==> config.mk <==
export PLATFORM = ihp-sg13g2
export DESIGN_NAME = m_receiver
export DESIGN_NICKNAME = d
export VERILOG_FILES = /design/src/rtl/m_receiver.sv
export SDC_FILE = /design/constraint.sdc
export NUM_CORES = 1
export LEC_CHECK = 0
export ABC_CLOCK_PERIOD_IN_PS = 4500
export BUFFER_PORTS_ARGS = -buffer_cell sg13g2_buf_2
export CAP_MARGIN = 10
export CORE_MARGIN = 20
export CORE_UTILIZATION = 30
export CTS_CLUSTER_SIZE = 4
export DETAILED_ROUTE_END_ITERATION = 16
export GPL_ROUTABILITY_DRIVEN = 0
export HOLD_SLACK_MARGIN = 0.1
export SLEW_MARGIN = 10
export SYNTH_ARGS = -nofsm -noshare
export SYNTH_HDL_FRONTEND = slang
export SYNTH_SLANG_ARGS = --single-unit
export TNS_END_PERCENT = 50
==> constraint.sdc <==
create_clock -name i_clk -period 4.5 [get_ports i_clk]
set_input_delay 0.9 -clock i_clk [delete_from_list [all_inputs] [get_ports i_clk]]
set_output_delay 0.9 -clock i_clk [all_outputs]
set_load 0.01 [all_outputs]
==> src/rtl/m_receiver.sv <==
// Manchester frame receiver: bit recovery, sync lock, length header, payload strobes, stats.
// Optional CRC-8 trailer check is built when M_RECEIVER_CRC8_EN is defined.
module m_receiver #(
  parameter int BIT_CYCLES = 8,
  parameter int MAX_LEN    = 1024
) (
  input  logic        i_clk,
  input  logic        i_rst,
  input  logic        i_rx,
  output logic [7:0]  o_data,
  output logic        o_data_valid,
  output logic        o_frame_start,
  output logic        o_frame_done,
  output logic        o_frame_err,
  output logic [15:0] o_data_size,
  output logic [7:0]  o_frames_count,
  output logic [7:0]  o_status
);

  localparam int CW = $clog2(2 * BIT_CYCLES);
  localparam logic [CW-1:0] Q3 = CW'(3 * BIT_CYCLES / 4);
  localparam logic [CW-1:0] Q5 = CW'(5 * BIT_CYCLES / 4);
  localparam logic [16:0] MAXL = 17'(MAX_LEN);

  typedef enum logic [2:0] {
    S_IDLE, S_HUNT, S_LEN_LO, S_LEN_HI,
    S_PAYLOAD, S_CRC, S_DONE, S_ERR
  } state_e;

`ifdef M_RECEIVER_CRC8_EN
  localparam state_e S_TAIL = S_CRC;
`else
  localparam state_e S_TAIL = S_DONE;
`endif

  logic          rx_s1_q, rx_s2_q, rx_prev_q;
  logic [CW-1:0] cnt_q, cnt_d;
  logic          lock_q, lock_d;
  logic          bit_v, bit_val, tmo, rx_edge;

  state_e        state_q, state_d;
  logic [7:0]    sh_q, sh_d, nxt_sh;
  logic [2:0]    bcnt_q, bcnt_d;
  logic [7:0]    lenlo_q, lenlo_d;
  logic [15:0]   rem_q, rem_d;
  logic [7:0]    data_q, data_d;
  logic          valid_q, valid_d;
  logic          start_q, start_d;
  logic [15:0]   size_q, size_d;
  logic [7:0]    fcnt_q, fcnt_d;
  logic [4:0]    status_q, status_d;
  logic [2:0]    cause_q, cause_d;
  logic          drain_q, drain_d;

`ifdef M_RECEIVER_CRC8_EN
  logic [7:0]    crc_q, crc_d;

  function automatic logic [7:0] crc8(input logic [7:0] c,
                                      input logic [7:0] d);
    logic [7:0] x;
    x = c ^ d;
    for (int i = 0; i < 8; i++)
      x = x[7] ? ((x << 1) ^ 8'h07) : (x << 1);
    return x;
  endfunction
`endif

  assign rx_edge = rx_s2_q ^ rx_prev_q;
  assign bit_val = rx_s2_q;
  assign nxt_sh  = {bit_val, sh_q[7:1]};

  // Mid-bit edge tracker: boundary edges fall before the 3/4 window.
  always_comb begin
    bit_v  = 1'b0;
    tmo    = 1'b0;
    lock_d = lock_q;
    cnt_d  = cnt_q;
    if (!lock_q) begin
      cnt_d = '0;
      if (rx_edge) begin
        bit_v  = 1'b1;
        lock_d = 1'b1;
      end
    end else if (cnt_q > Q5) begin
      tmo    = 1'b1;
      lock_d = 1'b0;
      cnt_d  = '0;
    end else begin
      cnt_d = cnt_q + 1'b1;
      if (rx_edge && cnt_q >= Q3) begin
        bit_v = 1'b1;
        cnt_d = '0;
      end
    end
  end

  always_comb begin
    state_d  = state_q;
    sh_d     = sh_q;
    bcnt_d   = bcnt_q;
    lenlo_d  = lenlo_q;
    rem_d    = rem_q;
    data_d   = data_q;
    size_d   = size_q;
    fcnt_d   = fcnt_q;
    status_d = status_q;
    cause_d  = cause_q;
    drain_d  = tmo ? 1'b0 : drain_q;
    valid_d  = 1'b0;
    start_d  = 1'b0;
`ifdef M_RECEIVER_CRC8_EN
    crc_d    = crc_q;
`endif
    unique case (state_q)
      S_IDLE: begin
        if (bit_v && !drain_q) begin
          sh_d    = nxt_sh;
          state_d = S_HUNT;
        end
      end
      S_HUNT: begin
        if (tmo) begin
          state_d = S_IDLE;
        end else if (bit_v) begin
          sh_d = nxt_sh;
          if (nxt_sh == 8'hD5) begin
            start_d     = 1'b1;
            status_d[0] = 1'b1;
            bcnt_d      = '0;
            state_d     = S_LEN_LO;
`ifdef M_RECEIVER_CRC8_EN
            crc_d       = '0;
`endif
          end
        end
      end
      S_LEN_LO, S_LEN_HI, S_PAYLOAD: begin
        if (tmo) begin
          cause_d = 3'b001;
          state_d = S_ERR;
        end else if (bit_v) begin
          sh_d   = nxt_sh;
          bcnt_d = bcnt_q + 3'd1;
          if (bcnt_q == 3'd7) begin
`ifdef M_RECEIVER_CRC8_EN
            crc_d = crc8(crc_q, nxt_sh);
`endif
            if (state_q == S_LEN_LO) begin
              lenlo_d = nxt_sh;
              state_d = S_LEN_HI;
            end else if (state_q == S_LEN_HI) begin
              size_d = {nxt_sh, lenlo_q};
              rem_d  = size_d;
              if ({1'b0, size_d} > MAXL) begin
                cause_d = 3'b010;
                state_d = S_ERR;
              end else if (size_d == 16'd0) begin
                state_d = S_TAIL;
              end else begin
                state_d = S_PAYLOAD;
              end
            end else begin
              data_d  = nxt_sh;
              valid_d = 1'b1;
              rem_d   = rem_q - 16'd1;
              if (rem_d == 16'd0) state_d = S_TAIL;
            end
          end
        end
      end
`ifdef M_RECEIVER_CRC8_EN
      S_CRC: begin
        if (tmo) begin
          cause_d = 3'b001;
          state_d = S_ERR;
        end else if (bit_v) begin
          sh_d   = nxt_sh;
          bcnt_d = bcnt_q + 3'd1;
          if (bcnt_q == 3'd7) begin
            if (nxt_sh == crc_q) begin
              state_d = S_DONE;
            end else begin
              cause_d = 3'b100;
              state_d = S_ERR;
            end
          end
        end
      end
`endif
      S_DONE: begin
        fcnt_d   = fcnt_q + 8'd1;
        status_d = 5'b00010;
        drain_d  = 1'b1;
        state_d  = S_IDLE;
      end
      S_ERR: begin
        status_d = {cause_q, 2'b00};
        // A timeout already means the line is idle; nothing left to drain.
        drain_d  = ~cause_q[0];
        state_d  = S_IDLE;
      end
      default: state_d = S_IDLE;
    endcase
  end

  always_ff @(posedge i_clk or posedge i_rst) begin
    if (i_rst) begin
      rx_s1_q   <= 1'b0;
      rx_s2_q   <= 1'b0;
      rx_prev_q <= 1'b0;
      cnt_q     <= '0;
      lock_q    <= 1'b0;
      state_q   <= S_IDLE;
      sh_q      <= '0;
      bcnt_q    <= '0;
      lenlo_q   <= '0;
      rem_q     <= '0;
      data_q    <= '0;
      valid_q   <= 1'b0;
      start_q   <= 1'b0;
      size_q    <= '0;
      fcnt_q    <= '0;
      status_q  <= '0;
      cause_q   <= '0;
      drain_q   <= 1'b0;
`ifdef M_RECEIVER_CRC8_EN
      crc_q     <= '0;
`endif
    end else begin
      rx_s1_q   <= i_rx;
      rx_s2_q   <= rx_s1_q;
      rx_prev_q <= rx_s2_q;
      cnt_q     <= cnt_d;
      lock_q    <= lock_d;
      state_q   <= state_d;
      sh_q      <= sh_d;
      bcnt_q    <= bcnt_d;
      lenlo_q   <= lenlo_d;
      rem_q     <= rem_d;
      data_q    <= data_d;
      valid_q   <= valid_d;
      start_q   <= start_d;
      size_q    <= size_d;
      fcnt_q    <= fcnt_d;
      status_q  <= status_d;
      cause_q   <= cause_d;
      drain_q   <= drain_d;
`ifdef M_RECEIVER_CRC8_EN
      crc_q     <= crc_d;
`endif
    end
  end

  assign o_data         = data_q;
  assign o_data_valid   = valid_q;
  assign o_frame_start  = start_q;
  assign o_frame_done   = (state_q == S_DONE);
  assign o_frame_err    = (state_q == S_ERR);
  assign o_data_size    = size_q;
  assign o_frames_count = fcnt_q;
  assign o_status       = {3'b000, status_q};

endmodule

==> results.py <==
metrics = {
    "timing": {
        "fin_crit_ns": 1.92,
        "worst_slew_margin_rel_pct": 83.3,
        "final-setup-viol-count": 0,
        "finalMaxSlewViolations": 0,
        "rsz0062_at_grt": "no",
        "max_freq_mhz": 520,
        "fanout_violations": 1,
        "report.final.hold_viol_count": 0,
        "fin_skew_ns": 0.00685,
        "post-route-period-util_pct": 42.8,
        "worstMarginPinSlew_ns": 0.419,
        "tns_ns": 0,
    },
    "clock_network": {
        "clock_tree.root_cell": "buf_8",
        "cts_max_level": 4,
        "clock_latency_ns": 0.29,
        "cts_setup_buffers": 0,
        "cts_buffers": 17,
        "cts_resized": 0,
        "cts_tree": "built",
        "cts.sink_count": 86,
        "cts_buffer_depth": 2,
        "clk_pin_slew_ns": 0.03,
        "postCtsHoldBufs": 0,
    },
    "die": {
        "rows": 40,
        "ios": 47,
        "die-width_um": 197,
        "num_tap_cells": 0,
        "start_util_pct": 31.2,
        "core_area_sq_um": 23600,
        "die_h_um": 197,
        "dieArea_sq_um": 38600,
    },
    "worst_setup_path": {
        "crit_fanout": 8,
        "rrSetupSlack_ns": 2.68,
        "r2r_start": "cnt_q[2]",
        "crit_slowest_cell": "dfrbpq_1",
        "cp.required_ns": 3.60,
        "r2r_cells": 7,
        "crit_path_start": "state_q[1]",
        "slowest_delay_ns": 0.22,
        "rr_endpoint": "o_data_size[7]",
        "arrival_ns": 1.02,
        "cp-start-kind": "flop",
        "crit_chain": "nand2_2 > buf_1 > nor2_2 > buf_2",
        "crit_type": "flop to output port",
        "cp-end-kind": "output port",
    },
    "global_routing": {
        "grt_start_max_net_pins": 17,
        "antenna_found_initial": 0,
        "grt_pass1_wl_mm": 20.5,
        "track_usage_pct": 4.60,
        "grt_overflow_total": 0,
        "grt_pass1_vias": 3092,
    },
    "power": {
        "p_leak_uw": 0.998,
        "ir_drop_mv": 1.79,
        "p_per_area_nw_per_um2": 259,
    },
    "synth": {
        "synth_top_area_share_pct": 57.3,
        "synth_compound_area_share_pct": 12.8,
        "synthMuxAreaShare_pct": 10.1,
        "ys_seq_area_share_pct": 57.3,
        "synth_area_sq_um": 7350,
        "ys_ff_latch": 86,
        "synth_comb_area_leader": "simple AND/OR/NAND/NOR gates",
        "yosys.area_share.xor_xnor_pct": 2.17,
        "netlist_top_cells_area": "dfrbpq_1 57%, mux2_1 9.9%, o21ai_1 5.6%",
        "synthSimpleGateAreaFrac_pct": 12.8,
        "synth.distinct_cells": 36,
        "synth_warnings": 1,
        "syn_area_per_cell_sq_um": 19.9,
        "yosysTopAreaCell": "dfrbpq_1",
        "synthCells": 370,
    },
    "layout": {
        "layout.cells.non_filler": 455,
        "n_antenna_cell": 0,
        "finalNetCount": 450,
        "layout_common_cells": "86 x dfrbpq_1, 45 x o21ai_1, 42 x buf_2",
        "layout-drive-gt1-share_pct": 15.6,
        "syn2layout_area_growth_pct": 16.1,
        "utilization_pct": 36.2,
        "mostFrequentLayoutCell": "dfrbpq_1",
    },
    "place": {
        "dp_cells": 428,
        "dp_hpwl_mm": 9.85,
        "io_buffers": 42,
    },
    "min_path": {
        "min_path_type": "flop to flop",
        "hold_depth": 0,
        "hold_start": "rx_s1_q",
        "hold_end": "bit_val",
    },
    "run": {
        "cap_violations": 0,
    },
    "route": {
        "routed_wl_mm": 12.9,
        "drc": 0,
        "vias": 3013,
        "wl_per_cell_um": 28.3,
        "ant_nets": 0,
        "vias_per_cell": 6.62,
        "drtIter0Drc": 129,
        "first_pass_iters": 4,
    },
    "status": {
        "outcome": "finished with violations",
        "violations": "max-fanout violations",
    },
}
flip-flops by register name, summed over array words and instances, names as in the netlist, 2 cells and up:
name            count
cause_q             2
o_data_size        16
lenlo_q             8
sh_q                7
o_frames_count      8
cnt_q               4
rem_q              16
status_q            4
state_q             3
bcnt_q              3
o_data              8
power breakdown:
| part | switching (uW) | internal (uW) | total, uW |
|---|---|---|---|
| clock | 239 | 538 | 778 |
| combinational | 140 | 101 | 241 |
| sequential | 67.7 | 1130 | 1190 |
| total | 446 | 1770 | 2210 |
synthesized netlist by cell type, drive strengths merged:
master	count
tielo	1
nor2	22
mux2	41
o21ai	45
a21o	8
nand3	10
inv	18
a22oi	14
or2	2
nand3b	1
dfrbpq	86
nor3	13
xnor2	7
nor2b	5
a221oi	4
nand4	4
and3	1
buf	18
or3	2
nor4	6
xor2	4
a21oi	23
and2	6
nand2	18
nand2b	7
and4	4
how the worst max path moves through the flow:
stage                     end  slack (ns)  depth (start not counted)
2_1_floorplan       bcnt_q[0]        1.90                          1
3_3_place_gp   o_data_size[7]        2.67                          5
3_5_place_dp   o_data_size[7]        2.61                          5
4_1_cts          o_frame_done        2.55                          4
5_1_grt          o_frame_done        2.46                          4
6_report         o_frame_done        2.58                          4
cell type report:
type	instances	area, sq um
fillers	1455	15100
flip-flops and latches	86	4210
multi-input cells	247	2790
clock buffers	17	749
repair buffers	73	606
inverters	18	98.0
clock inverters	10	54.4
tie cells	4	29.0
cells by family (layout without fill, tap and decap cells):
logic type,count (synthesis),in the layout
and+or+nand+nor,101,101
DFF,86,86
buffers and inverters,36,118
muxes,41,41
xor gates and xnor gates,11,11
other,1,4
AOI/OAI and AO/OA,94,94
layer usage:
metal	vias to the layer above	wire, um	global-route usage, %
Metal4	2	459	0
Metal1	1546	-	-
Metal2	1390	6670	11.6
Metal3	75	5750	7.27
Metal5	-	3	0
stage by stage:
step	setup WS (ns)	area, sq um	hold WS, ns	power [uW]
detailed placement	2.61	7730	0.191	1440
CTS	2.55	8530	0.206	2220
finish	2.58	8530	0.200	2210
floorplan	1.90	7370	0.184	1380
global placement	2.67	7730	0.185	1430
global route	2.46	8530	0.210	2290
worst max-delay path: cells and delay by family, from the launching register on:
| family | cells | cell delay, ns |
|---|---|---|
| buffers and inverters | 2 | 0.29 |
| flip-flops | 1 | 0.22 |
| AND/OR/NAND/NOR | 2 | 0.23 |
(Power assumes the default switching activity.)
